===== src/rtl/dp_sram_fifo_ctrl.sv =====
// Push/pop to dual-port SRAM controller: turns the SRAM into a 16-entry synchronous FIFO
// with occupancy, threshold flags, registered pop validity and sticky overflow/underflow.
module dp_sram_fifo_ctrl #(
  parameter int unsigned DATA_W    = 8,
  parameter int unsigned ADDR_W    = 4,
  parameter int unsigned AF_THRESH = 12,
  parameter int unsigned AE_THRESH = 2
) (
  input  logic              clk,
  input  logic              rst,
  input  logic              push,
  input  logic [DATA_W-1:0] push_data,
  input  logic              pop,
  output logic [DATA_W-1:0] pop_data,
  output logic              pop_valid,
  output logic              full,
  output logic              empty,
  output logic              almost_full,
  output logic              almost_empty,
  output logic [ADDR_W:0]   count,
  output logic              overflow,
  output logic              underflow,
  output logic [DATA_W-1:0] sram_din,
  output logic              sram_wen,
  output logic [ADDR_W-1:0] sram_addrw,
  output logic              sram_ren,
  output logic [ADDR_W-1:0] sram_addrr,
  input  logic [DATA_W-1:0] sram_dout
);

  localparam logic [ADDR_W:0] DEPTH_C = {1'b1, {ADDR_W{1'b0}}};
  localparam logic [ADDR_W:0] ONE_C   = {{ADDR_W{1'b0}}, 1'b1};
  localparam logic [ADDR_W:0] AF_C    = (ADDR_W+1)'(AF_THRESH);
  localparam logic [ADDR_W:0] AE_C    = (ADDR_W+1)'(AE_THRESH);

  logic [ADDR_W:0] wr_ptr_q, wr_ptr_d;
  logic [ADDR_W:0] rd_ptr_q, rd_ptr_d;
  logic [ADDR_W:0] count_q, count_d;
  logic            pop_valid_q, pop_valid_d;
  logic            overflow_q, overflow_d;
  logic            underflow_q, underflow_d;
  logic            wr_acc, rd_acc;

  assign full         = (count_q == DEPTH_C);
  assign empty        = (count_q == '0);
  assign almost_full  = (count_q >= AF_C);
  assign almost_empty = (count_q <= AE_C);

  // Strobes are masked during reset so no SRAM access escapes a cycle whose state is discarded.
  assign wr_acc = push & ~full & ~rst;
  assign rd_acc = pop & ~empty & ~rst;

  always_comb begin
    wr_ptr_d    = wr_ptr_q;
    rd_ptr_d    = rd_ptr_q;
    count_d     = count_q;
    pop_valid_d = rd_acc;
    overflow_d  = overflow_q | (push & full);
    underflow_d = underflow_q | (pop & empty);
    if (wr_acc) wr_ptr_d = wr_ptr_q + ONE_C;
    if (rd_acc) rd_ptr_d = rd_ptr_q + ONE_C;
    unique case ({wr_acc, rd_acc})
      2'b10:   count_d = count_q + ONE_C;
      2'b01:   count_d = count_q - ONE_C;
      default: count_d = count_q;
    endcase
  end

  always_ff @(posedge clk) begin
    if (rst) begin
      wr_ptr_q    <= '0;
      rd_ptr_q    <= '0;
      count_q     <= '0;
      pop_valid_q <= 1'b0;
      overflow_q  <= 1'b0;
      underflow_q <= 1'b0;
    end else begin
      wr_ptr_q    <= wr_ptr_d;
      rd_ptr_q    <= rd_ptr_d;
      count_q     <= count_d;
      pop_valid_q <= pop_valid_d;
      overflow_q  <= overflow_d;
      underflow_q <= underflow_d;
    end
  end

  assign count      = count_q;
  assign pop_valid  = pop_valid_q;
  assign overflow   = overflow_q;
  assign underflow  = underflow_q;
  assign pop_data   = sram_dout;
  assign sram_din   = push_data;
  assign sram_wen   = wr_acc;
  assign sram_ren   = rd_acc;
  assign sram_addrw = wr_ptr_q[ADDR_W-1:0];
  assign sram_addrr = rd_ptr_q[ADDR_W-1:0];

endmodule


===== config.mk =====
export PLATFORM = asap7
export DESIGN_NAME = dp_sram_fifo_ctrl
export DESIGN_NICKNAME = d
export VERILOG_FILES = /design/src/rtl/dp_sram_fifo_ctrl.sv
export SDC_FILE = /design/constraint.sdc
export NUM_CORES = 1
export LEC_CHECK = 0
export ABC_AREA = 1
export BUFFER_PORTS_ARGS = -buffer_cell BUFx2_ASAP7_75t_R
export CAP_MARGIN = 40
export CORE_ASPECT_RATIO = 1.1
export CORE_MARGIN = 0.75
export CORE_UTILIZATION = 43
export CORNER = BC
export DETAILED_ROUTE_END_ITERATION = 10
export PLACE_DENSITY = 0.75
export SETUP_SLACK_MARGIN = 20.0
export SLEW_MARGIN = 20
export SYNTH_ARGS = -nofsm -noshare
export SYNTH_HDL_FRONTEND = slang
export SYNTH_SLANG_ARGS = --single-unit

===== constraint.sdc =====
# times in ps, capacitances in fF
create_clock -name clk -period 320 [get_ports clk]
set_clock_uncertainty 10 [all_clocks]
set_input_delay 32 -clock clk [delete_from_list [all_inputs] [get_ports clk]]
set_output_delay 32 -clock clk [all_outputs]
set_load 2 [all_outputs]

After elaboration in Yosys (flattened, before gate mapping)
Cells that the tools add are included.
- shift operators: 0
- divide/modulo/power cells: 0
- eq/ne operators: 3
- bitwise logic cells: 11
- $add $sub $neg: 4
- multipliers: 0
- mux-type cells: 1
- $lt $le $gt $ge: 2
- reductions and logical operators: 2
- operator list (kind ; number):
    5-bit by 1-bit adder with 5-bit output (second input constant) ; 3
    5-bit case mux with 2 select lines ; 1
    1-bit AND ; 6
    5-bit == test (second input constant) ; 1
    5-bit by 4-bit >= comparator with 1-bit output (second input constant) ; 1
    5-bit by 2-bit less-or-equal comparator with 1-bit output (second input constant) ; 1
    5-bit logical NOT ; 1
    5-bit by 1-bit subtractor with 5-bit output (second input constant) ; 1
    1-bit NOT ; 3
    2-bit by 1-bit == test with 1-bit output (second input constant) ; 1
    2-bit == test (second input constant) ; 1
    1-bit OR ; 2
    2-bit nonzero test ; 1
- bits in writable memories: 0
- register bits: 18
- memories kept: 0
- input bits: 20
- latch bits: 0
- bits in read-only memories: 0
- output and inout bits: 38

Longest topological paths before layout
- depth after elaboration: 6
- gate-level depth with buffers: 14
- gate-level depth less buffers: 13

Worst setup path after synthesis
No wires, ideal clock.
- path type: register -> register
- start: register count_q[0] (netlist: count[0])
- end: register count_q[3] (netlist: count[3])
- required time: 299.2 ps
- clock period less this slack: 274.6 ps
- slack: 45.4 ps
- cell stages (with the launch flop): 13
- buffers on the path: 0
- arrival time: 253.8 ps
- path through: DFFHQNx1 > AND2x4 > INVx1 > OAI21x1 > NOR2x1 > FAx1 > INVx1 > FAx1 > INVx1 > AOI21x1 > OAI21x1 > NAND2x1 > NOR2x1
- word-level cells in the longest chain between the ends: 6
- RTL lines (element ; line ; source):
    start, declared ; 38 ; logic [ADDR_W:0] count_q, count_d;
    start signal, assigned ; 80 ; count_q <= count_d;
    5-bit == test / 5-bit logical NOT (equally long branches) ; 44, 45 ;
    1-bit NOT, on equally long branches ; 50, 51 ;
    1-bit AND, on equally long branches (2 in series) ; 50, 51 ;
    2-bit by 1-bit == test with 1-bit output / 2-bit == test (equally long branches) ; 62 ; unique case ({wr_acc, rd_acc})
    5-bit case mux with 2 select lines / 2-bit nonzero test (equally long branches) ; n/a ;
Parallel ways exist; a longest one is shown, timed or not.
A chain may end at the register's enable or synchronous reset.

Final worst setup path
- start: register count_q[1] (netlist: count[1])
- end: register count_q[3] (netlist: count[3])
The elaborated chain is that of the path after synthesis.

==> parameters.txt <==
Parameter                              Value

Global route
  Maximum number of pins on one net before global-route repair ... 12
  Number of global-route vias before repair ... 984
  Total global routing overflow ... 0
  GRT Util Overall ... 5.92%
  Global-route wire length before repair ... 414 um

Yosys
  Syn Inst Count ... 126
  Commonest register cell after synthesis ... DFFHQNx1
  Area fraction of the dominant cell type after synthesis ... 31.2%
  Yosys warns ... 1
  Parity-gate share of the synthesized area counting xor and xnor cells ... 4.39%
  Cell type contributing the most total cell area after synthesis ... DFFHQNx1
  Count leader, synth ... INVx1
  Synthesized area per cell ... 0.119 um^2
  Mapped Nets ... 148
  Area share of fa/ha/maj cells after synthesis ... 2.73%
  Post-synth design cell area ... 15.0 um^2
  Leading cell types by total area after synthesis ... DFFHQNx1 (31%), NOR2x1 (8.8%), BUFx2 (8.3%)
  Simple-gate area share of the yosys netlist ... 25.4%
  Flip-flop and latch count after synthesis ... 16
  Combinational family with the most area after synthesis ... simple AND/OR/NAND/NOR gates
  Compound-cell area share of the yosys netlist ... 19.6%
  Fraction of registers with async set/reset ... 0%
  Top post-synthesis cells by count ... INVx1 (20), BUFx2 (17), DFFHQNx1 (16)
  Count of distinct cell types in the synthesized netlist ... 24
  Sequential area share after synthesis ... 31.2%

Critical path
  Critical R2R Launch ... count[1]
  Crit Path Category ... reg -> reg
  Crit path DAT ... 308 ps
  Startpoint kind of the worst setup timing path ... flop
  Critical path peak fanout ... 7
  Required @ worst endpoint ... 344 ps
  CP Capture Type ... flop
  Worst setup startpoint ... count[1]

Clocking
  Clock Root Buffer ... BUFx2
  Number of hold buffers added after cts ... 0
  Clock tree from TritonCTS ... done
  Later-pin clock latency in the skew report ... 32 ps
  Clock tree buffer depth ... 2
  Buffers inserted during post-CTS setup optimization ... 0
  Resized cells post-CTS ... 0
  Clock transition at the registers of the reported paths ... 21 ps
  Clock buffers created by TritonCTS ... 3
  Number of sinks handled by clock tree synthesis ... 16
  Number of levels the H-tree was split into ... 1

Power
  VDD IR-drop max ... 6550 uV
  Overall power ... 0.000286 W
  LEAKAGE ... 10.1 nW
  Power Density ... 16700 nW/um^2

Route
  Length of the first detailed-routing pass in iterations ... 2
  Detailed-route DRC error count ... 0
  Number of design-rule violations left by the first detailed-router iteration ... 9
  Overall via count from detail_route ... 1003
  Sum of routed wire length over all layers ... 236 um
  Number of vias per cell after detailed routing ... 5.48
  Detail Route Antenna Nets ... 0
  DR WL/cell ... 1.29 um

Place
  Number of buffers inserted by port buffering ... 25
  Routability-driven placement congestion ratio ... 0.461
  Pre-CTS WS ... 30.4 ps
  Placed wire-length estimate after detailed placement ... 201 um

Die
  Placement row count ... 22
  Floorplan die area ... 54.7 um^2
  Number of top-level design ports ... 58
  Die width ... 7.12 um
  Vertical die dimension ... 7.69 um
  Initial core utilization ... 44.8%
  Floorplan Core Area ... 33.4 um^2

Job
  Max Cap Violations ... 0

Timing
  Slew @ Worst Pin ... 56.6 ps
  Final count of negative-setup-slack endpoints ... 0
  Worst setup margin ... 35.7 ps
  Worst-case headroom to the max-slew limit ... 82.3%
  Achievable Freq ... 3520 MHz
  Setup repair after global routing missed its margin ... no
  Total negative slack ... 0 ps
  Final Hold Fails ... 0
  Final Cycle Share ... 88.9%
  Slew Viols, Final ... 0
  Min Tclk post-route ... 284 ps

Layout
  NumNets Final ... 162
  Fin util ... 51.4%
  Layout overhead on the synthesized area ... 14.7%
  Proportion of layout cells with a drive suffix above 1 ... 34.5%
  # fillers ... 165
  Antenna cells ... 0

Worst hold path
  Source of the worst hold timing path ... pop
  Hold WC Path Type ... in -> reg

Run status
  Result of the run ... complete, no violations
-- flip-flops by register name, indices dropped and copies added, names as in the netlist --
| signal | count |
|---|---|
| rd_ptr_q | 4 |
| count | 5 |
| overflow | 1 |
| pop_valid | 1 |
| wr_ptr_q | 4 |
| underflow | 1 |
-- cell families (layout without fill, tap and decap cells) --
kind of cell,Yosys count,after routing
AND/OR/NAND/NOR,36,36
flip-flops,16,16
XOR/XNOR,4,4
AO/OA/AOI/OAI,27,27
buffers and inverters,41,54
adder cells (fa/ha/maj),2,2
-- area by class of cell --
class / count / area (um^2) / share of cell area (%)
Clock buffer: 4 / 0.335 / 1.95
Inverter: 22 / 0.991 / 5.78
Multi-Input combinational cell: 69 / 7.80 / 45.5
Sequential cell: 16 / 4.67 / 27.2
Tap cell: 44 / 1.28 / 7.48
Timing Repair Buffer: 28 / 2.08 / 12.1
-- placed cells by master (no fill, tap or decap), types with 3 or more instances in the layout --
cell / n
NAND3x1: 4
AOI21x1: 9
NOR2x1: 15
DFFHQNx1: 16
NAND2x1: 5
BUFx3: 3
OA21x2: 5
INVx1: 20
BUFx2: 28
AND3x1: 5
AO21x1: 5
OAI21x1: 6
-- critical path, stage by stage, from the launching register on --
cell and delay [ps]:
DFFHQNx1 50, AND2x4 23, INVx1 11, OAI21x1 30, NOR2x1 29, FAx1 22
INVx1 19, FAx1 28, INVx1 13, AOI21x1 16, OAI21x1 10, NAND2x1 11
NOR2x1 8
-- where the power goes --
part / total, W / switching (W) / internal (W)
Sequential: 0.000105 / 0.0000116 / 0.0000933
Combinational: 0.000136 / 0.0000818 / 0.0000546
Clock: 0.0000451 / 0.0000249 / 0.0000202
Total: 0.000286 / 0.000118 / 0.000168
-- through the flow --
| step | hold WS (ps) | instance area, um^2 | std cells |
|---|---|---|---|
| global placement | 30.7 | 16.8 | 179 |
| global route | 3.14 | 17.2 | 183 |
| detailed placement | 31.3 | 16.8 | 179 |
| floorplan | 25.8 | 15.0 | 126 |
| finish | 4.58 | 17.2 | 183 |
| CTS | 3.75 | 17.2 | 183 |
-- layer usage --
| layer | routed length, um | part of all wire [%] | global-route usage [%] |
|---|---|---|---|
| M7 | 0 | 0 | 0 |
| M6 | 2 | 0.85 | 0.885 |
| M5 | 14 | 5.9 | 3.27 |
| M4 | 19 | 8.1 | 1.71 |
| M3 | 110 | 47 | 11.8 |
| M2 | 88 | 37 | 11.6 |
-- worst paths after layout --
kind | end | slack, ps | depth (start not counted)
max | count[3] | 36 | 12
max reg2reg | count[3] | 36 | 12
min | pop_valid | 5 | 3
min reg2reg | wr_ptr_q[2] | 31 | 1
Note: power is estimated with default switching activity, not from simulation.
